==> config.mk <==
export PLATFORM = ihp-sg13g2
export DESIGN_NAME = execute
export DESIGN_NICKNAME = d
export VERILOG_FILES = /design/src/rtl/rv32i_types.sv /design/src/rtl/muldiv.sv /design/src/rtl/execute.sv
export SDC_FILE = /design/constraint.sdc
export NUM_CORES = 1
export LEC_CHECK = 0
export BUFFER_PORTS_ARGS = -buffer_cell sg13g2_buf_4
export CAP_MARGIN = 20
export CORE_MARGIN = 20
export CORE_UTILIZATION = 59
export CTS_CLUSTER_SIZE = 6
export DETAILED_ROUTE_END_ITERATION = 16
export GPL_TIMING_DRIVEN = 0
export PLACE_DENSITY = 0.9
export SETUP_SLACK_MARGIN = 0.05
export SLEW_MARGIN = 20
export SYNTH_ARGS = -nofsm -noshare
export SYNTH_HDL_FRONTEND = slang
export SYNTH_SLANG_ARGS = --single-unit
==> constraint.sdc <==
create_clock -name clk -period 4 [get_ports clk]
set_input_delay 0 -clock clk [delete_from_list [all_inputs] [get_ports clk]]
set_output_delay 0 -clock clk [all_outputs]
set_load 0.005 [all_outputs]
==> src/rtl/rv32i_types.sv <==
// rv32i_types: shared types for the RV32I pipeline execute stage.
//   alu_ops          - ALU operation select
//   branch_funct3_t  - branch comparison select (RV32I funct3 encoding)
//   muldiv_op_t      - RV32M operation (RV32M funct3 encoding)
//   muldiv_state_t   - iterative multiply/divide FSM states
//   ctrl_t           - decoded control carried down the pipeline
//   stage_regs       - contents of a pipeline stage register
package rv32i_types;

  typedef enum logic [3:0] {
    ALU_ADD, ALU_SUB, ALU_SLL, ALU_SLT, ALU_SLTU,
    ALU_XOR, ALU_SRL, ALU_SRA, ALU_OR, ALU_AND
  } alu_ops;

  typedef enum logic [2:0] {
    BR_BEQ  = 3'b000,
    BR_BNE  = 3'b001,
    BR_BLT  = 3'b100,
    BR_BGE  = 3'b101,
    BR_BLTU = 3'b110,
    BR_BGEU = 3'b111
  } branch_funct3_t;

  typedef enum logic [2:0] {
    MD_MUL, MD_MULH, MD_MULHSU, MD_MULHU,
    MD_DIV, MD_DIVU, MD_REM, MD_REMU
  } muldiv_op_t;

  typedef enum logic [1:0] {IDLE, BUSY, DONE} muldiv_state_t;

  localparam int MULDIV_STEPS = 32;
  localparam int MULDIV_CNT_W = $clog2(MULDIV_STEPS);

  typedef struct packed {
    alu_ops         alu_op;
    logic           a_pc;        // operand A is pc instead of rs1
    logic           b_imm;       // operand B is imm instead of rs2
    logic           branch;
    branch_funct3_t br_funct3;
    logic           jal;
    logic           jalr;
    logic           md_en;       // RV32M multiply/divide op
    muldiv_op_t     md_op;
    logic           read_b;
    logic           write;
    logic           load_regfile;
  } ctrl_t;

  typedef struct packed {
    logic [31:0] pc;
    ctrl_t       ctrl;
    logic [31:0] rs1;
    logic [31:0] rs2;
    logic [31:0] imm;
    logic [4:0]  rd;
    logic [31:0] alu;
    logic        valid;
  } stage_regs;

endpackage

==> src/rtl/muldiv.sv <==
// muldiv: iterative RV32M multiply/divide unit (built only with RV32M_EN).
// Ports:
//   clk, reset (async, active-low)
//   start     - valid muldiv op present in EX this cycle
//   stall_in  - mem stall; result is held in DONE while high
//   op, a, b  - operation and forwarded operands (latched on issue)
//   stall     - unit busy, front of pipeline must hold
//   result    - final result, valid only in DONE (zero otherwise)
// Works on operand magnitudes: shift-add multiply or restoring divide,
// one step per cycle, with the sign applied once the steps finish.
module muldiv
  import rv32i_types::*;
(
  input  logic        clk,
  input  logic        reset,
  input  logic        start,
  input  logic        stall_in,
  input  muldiv_op_t  op,
  input  logic [31:0] a,
  input  logic [31:0] b,
  output logic        stall,
  output logic [31:0] result
);

  muldiv_state_t           state_q, state_d;
  logic [MULDIV_CNT_W-1:0] count_q, count_d;
  logic [63:0]             acc_q, acc_d;   // mul: {hi, lo}; div: {remainder, quotient}
  logic [31:0]             b_q, b_d;
  muldiv_op_t              op_q, op_d;
  logic                    neg_q, neg_d;   // negate product / quotient
  logic                    negr_q, negr_d; // negate remainder

  logic        a_neg, b_neg, is_div, div_zero, div_ovf;
  logic [31:0] a_mag, b_mag;
  logic [32:0] mul_sum, rem_sh, div_diff;
  logic [63:0] mul_next, div_next, prod;
  logic [31:0] quot, rem;

  assign a_neg    = a[31] & (op inside {MD_MUL, MD_MULH, MD_MULHSU, MD_DIV, MD_REM});
  assign b_neg    = b[31] & (op inside {MD_MUL, MD_MULH, MD_DIV, MD_REM});
  assign a_mag    = a_neg ? (32'd0 - a) : a;
  assign b_mag    = b_neg ? (32'd0 - b) : b;
  assign is_div   = op inside {MD_DIV, MD_DIVU, MD_REM, MD_REMU};
  assign div_zero = is_div && (b == 32'd0);
  assign div_ovf  = (op inside {MD_DIV, MD_REM}) && (a == 32'h8000_0000) && (b == 32'hFFFF_FFFF);

  // Multiply step: add multiplicand into the high half when the current
  // multiplier bit is set, then shift the whole accumulator right.
  assign mul_sum  = {1'b0, acc_q[63:32]} + (acc_q[0] ? {1'b0, b_q} : 33'd0);
  assign mul_next = {mul_sum, acc_q[31:1]};

  // Restoring divide step: shift the next dividend bit into the remainder,
  // keep the difference only if it did not borrow (bit 32 is the borrow).
  assign rem_sh   = {acc_q[63:32], acc_q[31]};
  assign div_diff = rem_sh - {1'b0, b_q};
  assign div_next = div_diff[32] ? {rem_sh[31:0], acc_q[30:0], 1'b0}
                                 : {div_diff[31:0], acc_q[30:0], 1'b1};

  always_comb begin
    state_d = state_q;
    count_d = count_q;
    acc_d   = acc_q;
    b_d     = b_q;
    op_d    = op_q;
    neg_d   = neg_q;
    negr_d  = negr_q;
    stall   = 1'b0;
    case (state_q)
      IDLE: begin
        if (start) begin
          stall   = 1'b1;
          op_d    = op;
          b_d     = b_mag;
          count_d = '0;
          if (div_zero) begin
            // Result preset; sign flags cleared so DONE passes it through.
            acc_d   = {a, 32'hFFFF_FFFF};
            neg_d   = 1'b0;
            negr_d  = 1'b0;
            state_d = DONE;
          end else if (div_ovf) begin
            acc_d   = {32'd0, 32'h8000_0000};
            neg_d   = 1'b0;
            negr_d  = 1'b0;
            state_d = DONE;
          end else begin
            acc_d   = {32'd0, a_mag};
            neg_d   = a_neg ^ b_neg;
            negr_d  = a_neg;
            state_d = BUSY;
          end
        end
      end
      BUSY: begin
        stall   = 1'b1;
        acc_d   = (op_q inside {MD_DIV, MD_DIVU, MD_REM, MD_REMU}) ? div_next : mul_next;
        count_d = count_q + 1'b1;
        if (count_q == MULDIV_CNT_W'(MULDIV_STEPS - 1)) begin
          state_d = DONE;
        end
      end
      DONE: begin
        // EX/MEM loads whenever mem is not stalling (stall is low here).
        if (!stall_in) begin
          state_d = IDLE;
        end
      end
      default: state_d = IDLE;
    endcase
  end

  always_ff @(posedge clk or negedge reset) begin
    if (!reset) begin
      state_q <= IDLE;
      count_q <= '0;
      acc_q   <= '0;
      b_q     <= '0;
      op_q    <= MD_MUL;
      neg_q   <= 1'b0;
      negr_q  <= 1'b0;
    end else begin
      state_q <= state_d;
      count_q <= count_d;
      acc_q   <= acc_d;
      b_q     <= b_d;
      op_q    <= op_d;
      neg_q   <= neg_d;
      negr_q  <= negr_d;
    end
  end

  assign prod = neg_q  ? (64'd0 - acc_q)        : acc_q;
  assign quot = neg_q  ? (32'd0 - acc_q[31:0])  : acc_q[31:0];
  assign rem  = negr_q ? (32'd0 - acc_q[63:32]) : acc_q[63:32];

  always_comb begin
    result = '0;
    if (state_q == DONE) begin
      case (op_q)
        MD_MUL:                        result = prod[31:0];
        MD_MULH, MD_MULHSU, MD_MULHU:  result = prod[63:32];
        MD_DIV, MD_DIVU:               result = quot;
        default:                       result = rem;
      endcase
    end
  end

endmodule

==> src/rtl/execute.sv <==
// execute: EX stage of the five-stage RV32I pipeline.
// Ports:
//   clk, reset (async, active-low)
//   regs_in                  - ID/EX register contents
//   fwd_sel_rs1, fwd_sel_rs2 - 0/3 register, 1 fwd_mem, 2 fwd_wb
//   fwd_mem, fwd_wb          - forwarding sources
//   stall_in                 - mem stall, EX/MEM holds while high
//   regs_out                 - EX/MEM register (alu = result, rs2 = store data)
//   stall_out                - EX busy, IF/ID and ID/EX hold
//   br_taken, br_target      - combinational fetch redirect
// Build option: define RV32M_EN to include the muldiv unit; otherwise
// muldiv ops yield alu = 0 and stall_out stays low.
module execute
  import rv32i_types::*;
(
  input  logic        clk,
  input  logic        reset,
  input  stage_regs   regs_in,
  input  logic [1:0]  fwd_sel_rs1,
  input  logic [1:0]  fwd_sel_rs2,
  input  logic [31:0] fwd_mem,
  input  logic [31:0] fwd_wb,
  input  logic        stall_in,
  output stage_regs   regs_out,
  output logic        stall_out,
  output logic        br_taken,
  output logic [31:0] br_target
);

  logic [31:0] rs1_fwd, rs2_fwd, op_a, op_b, alu_res, ex_result, md_result;
  logic [4:0]  shamt;
  logic        md_stall, br_cond;
  stage_regs   regs_out_q, regs_out_d;

  always_comb begin
    case (fwd_sel_rs1)
      2'd1:    rs1_fwd = fwd_mem;
      2'd2:    rs1_fwd = fwd_wb;
      default: rs1_fwd = regs_in.rs1;
    endcase
    case (fwd_sel_rs2)
      2'd1:    rs2_fwd = fwd_mem;
      2'd2:    rs2_fwd = fwd_wb;
      default: rs2_fwd = regs_in.rs2;
    endcase
  end

  assign op_a  = regs_in.ctrl.a_pc  ? regs_in.pc  : rs1_fwd;
  assign op_b  = regs_in.ctrl.b_imm ? regs_in.imm : rs2_fwd;
  assign shamt = op_b[4:0];

  always_comb begin
    alu_res = '0;
    case (regs_in.ctrl.alu_op)
      ALU_ADD:  alu_res = op_a + op_b;
      ALU_SUB:  alu_res = op_a - op_b;
      ALU_SLL:  alu_res = op_a << shamt;
      ALU_SLT:  alu_res = {31'd0, $signed(op_a) < $signed(op_b)};
      ALU_SLTU: alu_res = {31'd0, op_a < op_b};
      ALU_XOR:  alu_res = op_a ^ op_b;
      ALU_SRL:  alu_res = op_a >> shamt;
      ALU_SRA:  alu_res = $unsigned($signed(op_a) >>> shamt);
      ALU_OR:   alu_res = op_a | op_b;
      ALU_AND:  alu_res = op_a & op_b;
      default:  alu_res = '0;
    endcase
  end

  // Branch compare always uses the forwarded registers, never pc/imm.
  always_comb begin
    br_cond = 1'b0;
    case (regs_in.ctrl.br_funct3)
      BR_BEQ:  br_cond = (rs1_fwd == rs2_fwd);
      BR_BNE:  br_cond = (rs1_fwd != rs2_fwd);
      BR_BLT:  br_cond = ($signed(rs1_fwd) <  $signed(rs2_fwd));
      BR_BGE:  br_cond = ($signed(rs1_fwd) >= $signed(rs2_fwd));
      BR_BLTU: br_cond = (rs1_fwd <  rs2_fwd);
      BR_BGEU: br_cond = (rs1_fwd >= rs2_fwd);
      default: br_cond = 1'b0;
    endcase
  end

  assign br_taken  = regs_in.valid & (regs_in.ctrl.jal | regs_in.ctrl.jalr |
                                      (regs_in.ctrl.branch & br_cond));
  assign br_target = regs_in.ctrl.jalr ? ((rs1_fwd + regs_in.imm) & ~32'd1)
                                       : (regs_in.pc + regs_in.imm);

`ifdef RV32M_EN
  muldiv u_muldiv (
    .clk      (clk),
    .reset    (reset),
    .start    (regs_in.valid & regs_in.ctrl.md_en),
    .stall_in (stall_in),
    .op       (regs_in.ctrl.md_op),
    .a        (rs1_fwd),
    .b        (rs2_fwd),
    .stall    (md_stall),
    .result   (md_result)
  );
`else
  assign md_stall  = 1'b0;
  assign md_result = '0;
`endif

  assign stall_out = md_stall;

  always_comb begin
    if (regs_in.ctrl.jal || regs_in.ctrl.jalr) begin
      ex_result = regs_in.pc + 32'd4;
    end else if (regs_in.ctrl.md_en) begin
      ex_result = md_result;
    end else begin
      ex_result = alu_res;
    end
  end

  always_comb begin
    regs_out_d = regs_out_q;
    if (!stall_in) begin
      regs_out_d     = regs_in;
      regs_out_d.rs2 = rs2_fwd;
      regs_out_d.alu = ex_result;
      // While EX is busy, feed mem a bubble so a store is never repeated.
      if (stall_out) begin
        regs_out_d.valid             = 1'b0;
        regs_out_d.ctrl.read_b       = 1'b0;
        regs_out_d.ctrl.write        = 1'b0;
        regs_out_d.ctrl.load_regfile = 1'b0;
      end
    end
  end

  always_ff @(posedge clk or negedge reset) begin
    if (!reset) begin
      regs_out_q <= '0;
    end else begin
      regs_out_q <= regs_out_d;
    end
  end

  assign regs_out = regs_out_q;

endmodule
Yosys cells after proc, flatten, opt, wreduce, memory -nomap -nowiden --
Cells that the tools add are included. W data, S select, Z words.
Operators by class: $add $sub $neg 5, $lt $le $gt $ge 6, equality and inequality tests 20, shift-type cells 3, mux-type cells 9, bitwise logic cells 7, reductions and logical operators 3
Operators with widths (count):
- $pmux W32 S10 | 1
- $mux W32 | 5
- $lt A32 B32 Y1 | 4
- $pmux W32 S2 | 2
- $add A32 B32 Y32 | 3
- $ge A32 B32 Y1 | 2
- $add A32 B3 Y32 const B | 1
- $and A32 B32 Y32 | 1
- $eq A32 B32 Y1 | 1
- $ne A32 B32 Y1 | 1
- $or A32 B32 Y32 | 1
- $shl A32 B5 Y32 | 1
- $shr A32 B5 Y32 | 1
- $sshr A32 B5 Y32 | 1
- $sub A32 B32 Y32 | 1
- $xor A32 B32 Y32 | 1
- $eq A4 B3 Y1 const B | 4
- $eq A3 B3 Y1 const B | 4
- $eq A4 B2 Y1 const B | 2
- $eq A4 B4 Y1 const B | 2
- $pmux W1 S6 | 1
- $eq A2 B1 Y1 const B | 2
- $eq A2 B2 Y1 const B | 2
- $eq A4 B1 Y1 const B | 1
- other kinds (6) | 8
Storage, ports and cells: bits in registers 185, input bits 256, output and inout bits 219

Depth between registers and ports, before layout --
Gate-level depths: netlist of run 1.
depth after elaboration 7, mapped depth 28, mapped depth without buffers 19

Worst setup path after synthesis of run 1 --
No wires, ideal clock.
path kind input port to flip-flop, from in fwd_sel_rs2[1], to reg regs_out_q, in the netlist regs_out[32], setup time 0.131 ns, arrival 2.666 ns, data required time 3.869 ns, slack 1.202 ns, stages on the path 26, cell sequence buf_4 > buf_8 > buf_8 > buf_8 > mux2_1 > mux2_1 > buf_2 > a21o_1 > buf_2 > nor3_1 > o21ai_1 > a221oi_1 > a21o_1 > a221oi_1 > o21ai_1 > and4_1 > nor4_2 > a21o_1 > a22oi_1 > a21oi_1 > nor2_1 > a21o_1 > buf_2 > mux2_1 > a221oi_1 > a22oi_1
Between the ends: word-level cells in the longest chain between the ends 7
Ends and longest elaborated chain:
- start, declared | RTL line execute.sv:20 | input logic [1:0] fwd_sel_rs2,
- $eq A2 B2 Y1 or $eq A2 B1 Y1 (tied branches) | RTL line execute.sv:41 | case (fwd_sel_rs2)
- $pmux W32 S2 (*) | RTL line execute.sv:41
- $mux W32 (*) | RTL line execute.sv:49 | assign op_b = regs_in.ctrl.b_imm ? regs_in.imm : rs2_fwd;
- $sub A32 B32 Y32, or another cell as far along | RTL line execute.sv:56 | ALU_SUB: alu_res = op_a - op_b;
- $pmux W32 S10 (*) | RTL line execute.sv:54 | case (regs_in.ctrl.alu_op)
- $mux W32 (*) | RTL line execute.sv:110 | end else if (regs_in.ctrl.md_en) begin
- $mux W32 (*) | RTL line execute.sv:108 | if (regs_in.ctrl.jal || regs_in.ctrl.jalr) begin
- end signal, assigned | RTL line execute.sv:137 | regs_out_q <= regs_out_d;
- end, declared | RTL line execute.sv:33 | stage_regs regs_out_q, regs_out_d;
Every way passes the cells marked *; elsewhere a longest branch is shown, timed or not. A chain may end at the register's enable or synchronous reset.

Worst setup path after layout of run 1 --
from in fwd_sel_rs1[0], to out br_taken
Between the ends: word-level cells in the longest chain between the ends 7
Ends and longest elaborated chain:
- start, declared | RTL line execute.sv:19 | input logic [1:0] fwd_sel_rs1,
- $eq A2 B2 Y1 or $eq A2 B1 Y1 (tied branches) | RTL line execute.sv:36 | case (fwd_sel_rs1)
- $pmux W32 S2 (*) | RTL line execute.sv:36
- $ge A32 B32 Y1, or another cell as far along | RTL line execute.sv:78 | BR_BGEU: br_cond = (rs1_fwd >= rs2_fwd);
- $pmux W1 S6 (*) | RTL line execute.sv:72 | case (regs_in.ctrl.br_funct3)
- $and A1 B1 Y1 (*) | RTL line execute.sv:84 | (regs_in.ctrl.branch & br_cond));
- $or A1 B1 Y1 (*) | RTL line execute.sv:83 | assign br_taken = regs_in.valid & (regs_in.ctrl.jal | regs_in.ctrl.jalr |
- $and A1 B1 Y1 (*) | RTL line execute.sv:83
- end, declared | RTL line execute.sv:26 | output logic br_taken,
Marked as above.

==> results of run 1 <==
-- layer usage --
metal	wire length, µm	track usage, %	up-vias
Metal3	69000	34.7	4159
Metal1	-	-	12900
Metal4	36400	8.56	610
Metal5	6140	1.48	-
Metal2	63400	51.9	14600
-- report_power, final --
part           internal (µW)  total (µW)  switching, µW
logic                   1340        3180           1840
clock network           1200        1940            742
registers               2690        2790            101
-- cells by family (layout without fill, tap and decap cells) --
group           after synthesis  after routing  share of synthesized area (%)
buf+inv                     500           1295                           9.76
mux                         336            336                           15.1
simple gates               1140           1140                           23.3
compound gates              930            930                           22.9
flops                       185            185                           22.4
xor+xnor                    183            183                           6.56
other cells                   1              1                         0.0179
-- what timing repair did --
| item | in CTS | in global routing |
|---|---|---|
| pin swaps | 3 | 20 |
| gates resized for setup | 29 | 63 |
| hold endpoints to repair | 115 | 1 |
| setup buffers | 2 | 22 |
| hold buffers | 107 | 1 |
| setup endpoints to repair | 38 | 32 |
-- worst max-delay path, delay by kind of cell --
kind / cells / cell delay [ps]
buf+inv: 11 / 1650
simple gates: 3 / 270
compound gates: 12 / 1740
mux: 2 / 380
-- layout make-up --
| type | instances | area [µm²] |
|---|---|---|
| Buffer | 405 | 3460 |
| Clock buffer | 49 | 1500 |
| Clock inverter | 7 | 38.1 |
| Fill cell | 2766 | 15800 |
| Inverter | 95 | 519 |
| Multi-Input combinational cell | 2589 | 27600 |
| Sequential cell | 185 | 9060 |
| Tie cell | 1 | 7.26 |
| Timing Repair Buffer | 739 | 9280 |
-- path summary, 6_finish.rpt --
kind / to / slack, ps / cells past startpoint / start
setup / recovery: br_taken / -20 / 28 / fwd_sel_rs1[0]
max in group asynchronous: regs_out[179]$_DFFE_PN0N_ / 2800 / 6 / reset
min in group asynchronous: regs_out[4]$_DFFE_PN0N_ / 70 / 2 / reset
setup reg to reg: regs_out[66]$_DFFE_PN0N_ / 3380 / 2 / regs_out[66]$_DFFE_PN0N_
hold reg to reg: regs_out[42]$_DFFE_PN0N_ / 290 / 2 / regs_out[42]$_DFFE_PN0N_
hold / removal: regs_out[4]$_DFFE_PN0N_ / 60 / 4 / regs_in[155]
-- metrics by stage --
step                      cells  utilization, %  setup TNS [ps]
after floorplan            3275               -               0
after global placement     3647            68.2               0
after detailed placement   3882            70.8          -19290
after CTS                  4047            75.8               0
after global routing       4070            76.5            -212
final                      4070            76.5           -23.9
-- cells in the mapped netlist (all sizes together) --
| cell type | number | area, µm² |
|---|---|---|
| mux2 | 336 | 6100 |
| nand2b | 83 | 753 |
| nor2 | 362 | 2630 |
| a22oi | 72 | 781 |
| or2 | 40 | 363 |
| or4 | 5 | 72.6 |
| a21o | 81 | 1030 |
| nand3b | 16 | 203 |
| nand2 | 319 | 2320 |
| o21ai | 364 | 3300 |
| and4 | 7 | 102 |
| buf | 405 | 3430 |
| nand4 | 23 | 250 |
| tielo | 1 | 7.26 |
| or3 | 9 | 114 |
| inv | 95 | 517 |
| xnor2 | 144 | 2090 |
| nor2b | 39 | 354 |
| xor2 | 39 | 566 |
| and3 | 14 | 178 |
| a21oi | 346 | 3190 |
| nand3 | 51 | 463 |
| nor3 | 63 | 579 |
| and2 | 84 | 762 |
| a221oi | 67 | 973 |
| dfrbpq | 185 | 9060 |
| nor4 | 25 | 294 |
==> results, run 1 <==
- The worst path setup slack after routing is -16.6 ps.
- Dividing total power by cell area gives a power density of 154 nW/µm².
- The count of buffers added on input and output ports is 372.
- The final reports fail on fanout limit, setup timing.
- No sink is reached through more buffers than the 3 on the longest clock path.
- The type of destination of the critical path is an output port.
- Across the placement rows, the number of tap cells is 0.
- The design draws roughly 7900 µW.
- The element type at the critical path start is an input port.
- The number of max-slew violations in the final report came to 0.
- The number of diodes is 0.
- The number of global-route vias before repair is 28500.
- The flow ran to the end, but the final reports show violations.
- Setup repair after global routing could not meet its margin everywhere.
- The routed wire length is 175000 µm.
- The ratio of routed vias to standard cells is 7.94.
- The final design area excluding fillers is slightly above 50000 µm².
- The core area is 67200 µm².
- After clock tree synthesis, the clock-pin slew on the worst setup and hold paths is 40 ps.
- The total standard cell area after synthesis is 40500 µm².
- The placed instances occupy a cell area of 47600 µm².
- The area growth from synthesis to layout is 27.2%.
- At the placement stage, the worst setup path has a slack of -1120 ps.
- The latest clock arrival within the worst-skew pair is 400 ps.
- The leakage component of the power is 1.45 µW.
- The average wire per standard cell is between 40 and 50 µm.
- The max-slew headroom at the worst pin is 80.8%.
- For this run, the slowest stage of the critical path takes around 240 ps.
- The worst hold slack is 55.8 ps.
- The number of maximum-capacitance violations is 0.
- The via total after detailed routing is 32300.
- The synthesized design contains 185 register bits.
- The total I/O pin count is 475.
- The setup clock skew after layout is 0 ps.
- The number of endpoints with negative hold slack in the final report was 0.
- The clock buffer count from CTS is 49.
- The min-delay analysis places its worst path in the category input port to flip-flop.
- Counting distinct cell types in the post-synthesis netlist gives 35.
- After the first detailed-routing iteration, the DRC count stood at 4746.
- The max-fanout violation count was 1.
- The master of the slowest instance on the critical path is sg13g2_mux2_1.
- Data on the critical path is required at its endpoint by 4000 ps.
- The root buffer cell chosen for the clock tree is sg13g2_buf_8.
- The most numerous cell type found on the critical path is sg13g2_a21oi_1.
- The arrival time of the worst setup path is 4020 ps.
- Counting I/O delays and the setup requirement, the final critical path takes around 4000 ps.
- The first global-routing pass estimated 236000 µm of wire.
- The average instance area after synthesis is 12.4 µm².
- The overflow left after global routing is 0.
- TritonCTS built the clock tree.
- In this run the vertical extent of the chip is 302 µm.
- Synthesis produced 3275 cells.
- Leaving out fill and tap cells, the most frequent cell in the layout is sg13g2_buf_1.
- The total routing resource utilization after global routing is 23.5%.
- Entering global routing, the biggest net connects 17 pins.
- The tree built by TritonCTS fans out to 185 sinks.
- The die covers between 90000 and 100000 µm².
- For this run, the number of Yosys warnings is 1.
- Detailed placement ended at an HPWL of 126000 µm.
- At the pin with the least slew margin, the transition time is 482 ps.
- For this run, design rule violations remaining after detail routing come to 0.
- Of the synthesized area, sequential elements account for 22.4%.
- The detail route stage leaves a number of antenna-violating nets equal to 0.
- The number of failing setup endpoints in the final timing report is 2.
- The kind of critical path is input port to output port.
- The worst IR drop on VDD is 4480 µV.
- The number of placement rows is 68.
- Of all nets on the critical path, the largest fanout is 8.
- The final RePlAce weighted congestion is 0.716.
- The H-tree generated during clock tree synthesis spans 5 levels.
- In the layout the commonest cells are sg13g2_buf_1, sg13g2_buf_4, sg13g2_o21ai_1, sg13g2_nor2_1, sg13g2_mux2_1.
- The first-pass iteration count of the detailed router is 6.
- The final period utilization is 100%.
- The effective utilization at floorplan is 60.2%.
- The fraction of final layout cells sized beyond drive strength 1 is approximately 15%.
- The fmax is 0.249 GHz.
- The net count of the finished layout is ~4300.
- The die is 302 µm wide.
- The initial antenna violation count is 0.
- The number of nets handed over by synthesis was 3531.
- The flip-flop count of the largest register, all copies and words added is 185.
No activity file was read; power rests on OpenSTA's default activity.
==> inputs of run 2 (changes only) <==
--- a/config.mk
+++ b/config.mk
@@ -7,14 +7,18 @@
 export LEC_CHECK = 0
 export BUFFER_PORTS_ARGS = -buffer_cell sg13g2_buf_4
 export CAP_MARGIN = 20
+export CELL_PAD_IN_SITES_DETAIL_PLACEMENT = 1
+export CELL_PAD_IN_SITES_GLOBAL_PLACEMENT = 1
 export CORE_MARGIN = 20
-export CORE_UTILIZATION = 59
+export CORE_UTILIZATION = 45
+export CTS_BUF_LIST = sg13g2_buf_2
 export CTS_CLUSTER_SIZE = 6
 export DETAILED_ROUTE_END_ITERATION = 16
 export GPL_TIMING_DRIVEN = 0
-export PLACE_DENSITY = 0.9
+export PLACE_DENSITY = 0.92
 export SETUP_SLACK_MARGIN = 0.05
 export SLEW_MARGIN = 20
 export SYNTH_ARGS = -nofsm -noshare
 export SYNTH_HDL_FRONTEND = slang
+export SYNTH_HIERARCHICAL = 1
 export SYNTH_SLANG_ARGS = --single-unit
==> results, run 2 <==
- STA classifies the critical path startpoint as an input port.
- The slew at the pin with the worst max-slew slack is 618 ps (+136 ps).
- The worst-path maximum fanout is 8 (unchanged).
- The average wire per standard cell is 57.1 µm (+33%).
- The max-slew headroom at the worst pin is 75.4% (-5.4 points).
- The via total after detailed routing is 36100 (+12%).
- The number of fillers in the final layout came to 6418 (+130%).
- The worst hold slack is 62.5 ps (+6.73 ps).
- The leakage component of the power came to 2.10 µW (+45%).
- Setup repair after global routing could not meet its margin everywhere.
- The clock transition at the register clock pins on the worst setup and hold paths after CTS was 100 ps (+60 ps).
- The number of tap cells inserted was 0 (unchanged).
- The total standard cell area after synthesis is 40500 µm² (unchanged).
- The largest buffer count on any clock path came to 3 (unchanged).
- The worst IR drop on VDD is 3460 µV (-23%).
- The cell-internal power is 4330 µW (-17%).
- The delay of the slowest critical-path stage is 380 ps (+140 ps).
- The first-pass iteration count of the detailed router is 8 (+2).
- The total negative slack is -4110 ps (-4080 ps).
- The first-pass GRT wire length is 281000 µm (+19%).
- The number of routed nets with antenna violations was 0 (unchanged).
- The sequential power share is 37.6% (+2.3 points).
- The flow ran to the end, but the final reports show violations.
- The number of maximum-capacitance violations is 0 (unchanged).
- The remaining design rule violation count is 0 (unchanged).
- The total nets after synthesis is 3531 (unchanged).
- Relative to the synthesized area, the layout overhead comes to 29.7%.
- The number of sinks handled by clock tree synthesis is 185 (unchanged).
- The switching part of the total power is 41.5% (+7.6 points).
- The commonest cells after synthesis are sg13g2_o21ai_1, sg13g2_nor2_1, sg13g2_a21oi_1.
- The latest clock arrival within the worst-skew pair is 570 ps (+170 ps).
- The number of buffers and inverters on the critical path came to 7 (-4).
- The core area is 88300 µm² (+31%).
- The number of design-rule violations left by the first detailed-router iteration came to 5571 (+17%).
- The area share of the largest cell type after synthesis was 22.4% (unchanged).
- In the post-synthesis netlist, the cell with the most instances is sg13g2_o21ai_1.
- TritonCTS built the clock tree.
- The chip height is 340 µm (+13%).
- The distinct cell type count of the synthesized netlist is 35 (unchanged).
- Ranked by total cell area, the synthesized netlist is headed by sg13g2_dfrbpq_1, sg13g2_mux2_1, sg13g2_o21ai_1, sg13g2_a21oi_1, sg13g2_nor2_1.
- The routed wire length was 238000 µm (+36%).
- The floorplan die area is 116000 µm² (+27%).
- The die span in x is 340 µm (+13%).
- The clock period minus final worst setup slack is 4510 ps (+492 ps).
- The final RePlAce weighted congestion is 0.667 (-6.8%).
- The worst setup path is of the input port to output port kind.
- The fmax is 0.222 GHz (-11%).
- The library cell occupying the most area in the post-synthesis netlist is sg13g2_dfrbpq_1.
- The initial antenna violation count is 2 (+2).
- The worst slack at placement was -1300 ps (-186 ps).
- The Metal2 routed wirelength after detailed routing was 88900 µm (+40%).
- The setup clock skew after layout was 0 ps (unchanged).
- The type of destination of the critical path is an output port.
- The checks that failed: fanout limit, setup timing.
- The flip-flop count of the largest register, all copies and words added was 185 (unchanged).
- The synthesized netlist cell count was 3275 (unchanged).
- The number of H-tree branching levels is 5 (unchanged).
- The fraction of final layout cells sized beyond drive strength 1 is 15.3% (+0.14 points).
- The final design area excluding fillers is 52500 µm² (+2.0%).
- The total of flip-flops plus latches after synthesis came to 185 (unchanged).
- The count of yosys warnings during synthesis is 3 (+2).
- The total routing resource utilization after global routing is 22.3% (-1.3 points).
- The cell area after placement is 47600 µm² (about the same).
- The total I/O pin count is 475 (unchanged).
- The Metal3 layer wire length in the routed design was 82700 µm (+20%).
- The number of failing setup endpoints in the final timing report was 24 (+22).
- The ratio of routed vias to standard cells is 8.63 (+8.6%).
- The power per standard cell area is 141 nW/µm² (-8.1%).
- The worst path setup slack after routing came to -509 ps (-492 ps).
- The commonest register cell after synthesis is sg13g2_dfrbpq_1.
- The number of endpoints with negative hold slack in the final report was 0 (unchanged).
- The total Metal4 wirelength after detailed routing is 61400 µm (+69%).
- The net switching power of the design came to 3080 µW (+15%).
- The master of the slowest instance on the critical path is sg13g2_dlygate4sd3_1.
- The sequential-to-total area share from yosys stat is 22.4% (unchanged).
- The number of placement rows was 78 (+15%).
- The leading cell type in the layout, fill and taps excluded is sg13g2_buf_1.
- The clock buffer count from CTS is 49 (unchanged).
- In the layout the commonest cells are sg13g2_buf_1, sg13g2_buf_4, sg13g2_o21ai_1, sg13g2_nor2_1, sg13g2_mux2_1.
- The final net count is 4427 (+2.5%).
- The clock tree root driver cell is sg13g2_buf_2.
- The overflow left after global routing is 0 (unchanged).
- The fraction of power consumed by combinational cells was 49.2% (+9.0 points).
- The part of the power in the clock network is 13.2% (-11 points).
- The average instance area after synthesis is 12.4 µm² (unchanged).
- The arrival time of the worst setup path came to 4510 ps (+490 ps).
- The port buffer count is 372 (unchanged).
- The number of global-route vias before repair is 30100 (+5.6%).
- The final core utilization is 59.4% (-17 points).
- The final period utilization was 113% (+12 points).
- The maximum number of pins on one net before global-route repair was 17 (unchanged).
- The top cell family by delay on the critical path is simple AND/OR/NAND/NOR gates.
- The max-fanout violation count is 1 (unchanged).
- The effective utilization at floorplan was 45.8% (-14 points).
- The number of max-slew violations in the final report is 0 (unchanged).
- In this run the top signal layer used is Metal5.
- The data required time of the critical path is 4000 ps (about the same).
- The type of the worst min-delay path is input port to flip-flop.
- The placed wire-length estimate is 148000 µm (+17%).
## run 2: cell types whose count changed in the layout (fill, tap and decap cells not counted), sizes merged
cell	before	now
antennanp	0	2
dlygate4sd3	108	200
dlygate4sd2	0	5
buf	1085	1094
## run 2: final cells by class
class                   count  area [µm²]  share of cell area (%)
tie cells                   1        7.26                  0.0138
multi-input cells        2589       27700                    52.7
clock buffers              49         445                   0.847
repair buffers            845       11200                    21.3
diodes                      2        10.9                  0.0207
inverters                  95         519                   0.989
plain buffers             405        3590                    6.83
flip-flops and latches    185        9060                    17.3
clock inverters             7        38.1                  0.0726
## run 2: metrics by stage
stage,instances,total power (µW)
detailed placement,3879,5730
CTS,4089,6570
floorplan,3275,4440
finish,4178,7410
global route,4178,7500
global placement,3647,5510
## run 2: per-layer routing
layer,global-route usage [%],up-vias
Metal5,0.665,-
Metal4,10.1,697
Metal3,30.6,5250
Metal2,50.8,17000
Metal1,-,13100
## run 2: cells by family after synthesis
kind of cell	count (synthesis)	share of synthesized area (%)
flops	185	22.4
mux	336	15.1
buf+inv	500	9.76
other cells	1	0.0179
xor+xnor	183	6.56
simple gates	1140	23.3
compound gates	930	22.9
## run 2: final timing paths
| kind | end | start | slack (ps) | depth (start not counted) |
|---|---|---|---|---|
| max | br_target[29] | regs_in[48] | -510 | 26 |
| min | regs_out[161]$_DFFE_PN0N_ | regs_in[161] | 60 | 3 |
| max reg2reg | regs_out[91]$_DFFE_PN0N_ | regs_out[91]$_DFFE_PN0N_ | 3150 | 2 |
| min reg2reg | regs_out[88]$_DFFE_PN0N_ | regs_out[88]$_DFFE_PN0N_ | 340 | 2 |
| max in group asynchronous | regs_out[102]$_DFFE_PN0N_ | reset | 2240 | 7 |
| min in group asynchronous | regs_out[3]$_DFFE_PN0N_ | reset | 250 | 3 |
## run 2: timing repair
| action | in CTS | in global routing |
|---|---|---|
| hold buffers | 151 | 54 |
| setup endpoints to repair | 39 | 35 |
| endpoints found under the hold margin | 170 | 45 |
| gates resized for setup | 42 | 121 |
| pin swaps | 5 | 43 |
| setup buffers | 3 | 33 |
## run 2: worst min-delay path, stage by stage
cell and delay (ps):
sg13g2_dlygate4sd3_1 370, sg13g2_buf_2 100, sg13g2_mux2_1 130
## run 2: power by group through the flow
stage	clock network (µW)	logic [µW]	registers (µW)
CTS	761	3060	2750
floorplan	0	1670	2770
detailed placement	0	2930	2800
global placement	0	2720	2790
global route	992	3720	2790
finish	982	3650	2780
==> inputs of run 3 (changes only) <==
--- a/config.mk
+++ b/config.mk
@@ -9,7 +9,7 @@
 export CAP_MARGIN = 20
 export CELL_PAD_IN_SITES_DETAIL_PLACEMENT = 1
 export CELL_PAD_IN_SITES_GLOBAL_PLACEMENT = 1
-export CORE_MARGIN = 20
+export CORE_MARGIN = 25
 export CORE_UTILIZATION = 45
 export CTS_BUF_LIST = sg13g2_buf_2
 export CTS_CLUSTER_SIZE = 6
==> constraint.sdc (replaced) <==
create_clock -name clk -period 4.2 [get_ports clk]
set_input_delay 0 -clock clk [delete_from_list [all_inputs] [get_ports clk]]
set_output_delay 0 -clock clk [all_outputs]
set_load 0.005 [all_outputs]
==> results, run 3 (synthesis gave the netlist of run 2 again) <==
- The via total after detailed routing is 35100 (-2.6%).
- The worst IR drop on VDD is 2410 µV (-31%).
- The maximum number of pins on one net before global-route repair is 17 (unchanged).
- By instance count, the cell type seen most on the critical path is sg13g2_a221oi_1.
- The number of max-slew violations in the final report is 0 (unchanged).
- The average wire per standard cell is 55.2 µm (-3.3%).
- The worst register-to-register path ends at regs_out[20]$_DFFE_PN0N_.
- The flip-flop count of the largest register, all copies and words added is 185 (unchanged).
- Relative to the synthesized area, the layout overhead comes to 27.5%.
- The fmax is between 0.2 and 0.25 GHz.
- The post-layout instance count excluding filler cells is 4144 (-0.81%).
- The data required time of the critical path is 4200 ps (+200 ps).
- The total Metal4 wirelength after detailed routing is 52300 µm (-15%).
- The clock period minus final worst setup slack is ~4400 ps.
- The number of placement rows is 78 (unchanged).
- The number of endpoints with negative hold slack in the final report is 0 (unchanged).
- The number of diodes was 0 (-2).
- The setup slack of the worst register-to-register path came to 3300 ps (+150 ps).
- The leading cell type in the layout, fill and taps excluded is sg13g2_buf_1.
- The startpoint identified for the worst register-to-register timing path is regs_out[20]$_DFFE_PN0N_.
- The count of cell instances traversed by the critical path came to 26 (unchanged).
- The total instance count after detailed placement is 3882 (+0.077%).
- The number of routed nets with antenna violations is 0 (unchanged).
- The number of failing setup endpoints in the final timing report is 14 (-42%).
- The effective utilization at floorplan came to 45.9% (+0.074 points).
- The flow ran to the end, but the final reports show violations.
- The element type at the critical path start is an input port.
- The type of the worst min-delay path is input port to flip-flop.
- The number of tap cells inserted is 0 (unchanged).
- The setup clock skew after layout came to 0 ps (unchanged).
- The total routing resource utilization after global routing came to 21.3% (-0.96 points).
- The number of buffers and inverters on the critical path is 7 (unchanged).
- The core area is 88200 µm² (-0.16%).
- The final design area excluding fillers is 51600 µm² (-1.7%).
- The total I/O pin count is 475 (unchanged).
- The ratio of routed vias to standard cells is 8.47 (-1.8%).
- The port buffer count came to 372 (unchanged).
- The setup path with the least slack is of type input port to output port.
- The most critical setup path has its endpoint at br_target[31].
- The number of global-route vias before repair is 30400 (+0.86%).
- The chip height was 350 µm (+2.9%).
- The TritonCTS clock tree is done.
- The first-pass GRT wire length was 283000 µm (+0.95%).
- The remaining design rule violation count is 0 (unchanged).
- The placed wire-length estimate is 150000 µm (+0.97%).
- The overflow left after global routing is 0 (unchanged).
- The die span in x came to 350 µm (+2.9%).
- The number of sinks handled by clock tree synthesis is 185 (unchanged).
- The top cell family by delay on the critical path is simple AND/OR/NAND/NOR gates.
- The first-pass iteration count of the detailed router was 10 (+2).
- The number of maximum-capacitance violations is 0 (unchanged).
- The max-slew headroom at the worst pin is 74.4% (-0.99 points).
- The largest individual stage delay along the critical path comes from the cell sg13g2_dlygate4sd3_1.
- The leakage component of the power was 2.15 µW (+2.4%).
- The Metal3 layer wire length in the routed design is 83600 µm (+1.2%).
- The total power was 6900 µW (-6.9%).
- The delay of the slowest critical-path stage came to 380 ps (about the same).
- The power per standard cell area is 134 nW/µm² (-5.4%).
- The worst path setup slack after routing is -204 ps (+305 ps).
- The largest buffer count on any clock path came to 3 (unchanged).
- The initial antenna violation count is 2 (unchanged).
- The final core utilization came to 58.5% (-0.90 points).
- The Metal2 routed wirelength after detailed routing came to 86800 µm (-2.4%).
- CTS placed an instance of sg13g2_buf_2 at the clock tree root.
- The number of H-tree branching levels is 5 (unchanged).
- The routed wire length is 229000 µm (-4.1%).
- The max-fanout violation count is 1 (unchanged).
- The number of design-rule violations left by the first detailed-router iteration was 5730 (+2.9%).
- The cell area after placement is 47600 µm² (about the same).
- The clock buffer count from CTS is 49 (unchanged).
- The clock transition at the register clock pins on the worst setup and hold paths after CTS is 110 ps (about the same).
- The fraction of final layout cells sized beyond drive strength 1 was 14.7% (-0.65 points).
- The checks that failed: fanout limit, setup timing.
- Setup repair after global routing could not meet its margin everywhere.
- The startpoint of the most critical setup path is regs_in[163].
- The final period utilization is 105%.
- The final RePlAce weighted congestion is 0.643 (-3.6%).
- The floorplan die area is 122000 µm² (+6.0%).
- The final net count came to 4395 (-0.72%).
- The worst-path maximum fanout is 8 (unchanged).
- The type of destination of the critical path is an output port.
- The arrival time of the worst setup path came to 4400 ps (-110 ps).
- The total negative slack came to -1280 ps (+2830 ps).
- The latest clock arrival within the worst-skew pair is 560 ps (about the same).
- The slew at the pin with the worst max-slew slack is 643 ps (+24.7 ps).
- In the layout the commonest cells are sg13g2_buf_1, sg13g2_buf_4, sg13g2_o21ai_1, sg13g2_nor2_1, sg13g2_mux2_1.
- The worst reg2reg path depth was 2 (unchanged).
## run 3: cell types whose count changed in the layout (fill, tap and decap cells not counted), moves of 4 or more
cell | previous run | this run
sg13g2_a21oi_1 | 326 | 331
sg13g2_mux2_2 | 5 | 1
sg13g2_nor2_2 | 9 | 1
sg13g2_a21oi_2 | 20 | 15
sg13g2_buf_2 | 151 | 159
sg13g2_dlygate4sd3_1 | 200 | 187
sg13g2_mux2_1 | 331 | 335
sg13g2_dlygate4sd2_1 | 5 | 0
sg13g2_nor2_1 | 353 | 361
sg13g2_buf_8 | 35 | 13
## run 3: worst min-delay path by stage
stage,startpoint,end,slack (ps),depth (start not counted)
6_report,regs_in[118],regs_out[118]$_DFFE_PN0N_,60,3
3_3_place_gp,regs_in[36],regs_out[36]$_DFFE_PN0N_,200,2
2_1_floorplan,regs_in[69],br_target[31],60,1
5_1_grt,regs_in[130],regs_out[130]$_DFFE_PN0N_,-30,3
3_5_place_dp,regs_in[36],regs_out[36]$_DFFE_PN0N_,200,2
4_1_cts,regs_in[97],regs_out[97]$_DFFE_PN0N_,1,6
## run 3: repair_timing
action,CTS,global route
hold endpoints to repair,156,40
hold buffers,141,46
pin swaps,3,12
setup buffers,3,16
setup endpoints to repair,25,29
resized for setup,27,52
## run 3: tightest hold or removal path, stage by stage
cell and delay, ps:
sg13g2_dlygate4sd3_1 360, sg13g2_buf_4 90, sg13g2_mux2_1 120
## run 3: cell type report
| cell class | instances | area (µm²) |
|---|---|---|
| Buffer | 405 | 3470 |
| Clock buffer | 49 | 445 |
| Clock inverter | 7 | 38.1 |
| Fill cell | 6396 | 36600 |
| Inverter | 95 | 519 |
| Multi-Input combinational cell | 2589 | 27600 |
| Sequential cell | 185 | 9060 |
| Tie cell | 1 | 7.26 |
| Timing Repair Buffer | 813 | 10500 |
## run 3: through the flow
step                hold WS (ps)  setup WS, ps
finish                      64.8          -204
detailed placement           197         -1140
CTS                         1.16          68.8
floorplan                   58.3          1400
global route               -30.8          -247
global placement             195           401
## run 3: report_power, final
group	internal, µW	switching (µW)
Clock	241	656
Combinational	1320	2040
Sequential	2520	121
Total	4080	2810
## run 3: metal layers
metal   share of wire [%]  vias up  global-route usage, %
Metal1                  -    13100                      -
Metal2                 38    16600                   48.3
Metal3                 37     4790                   29.9
Metal4                 23      617                   8.99
Metal5                2.6        -                  0.776
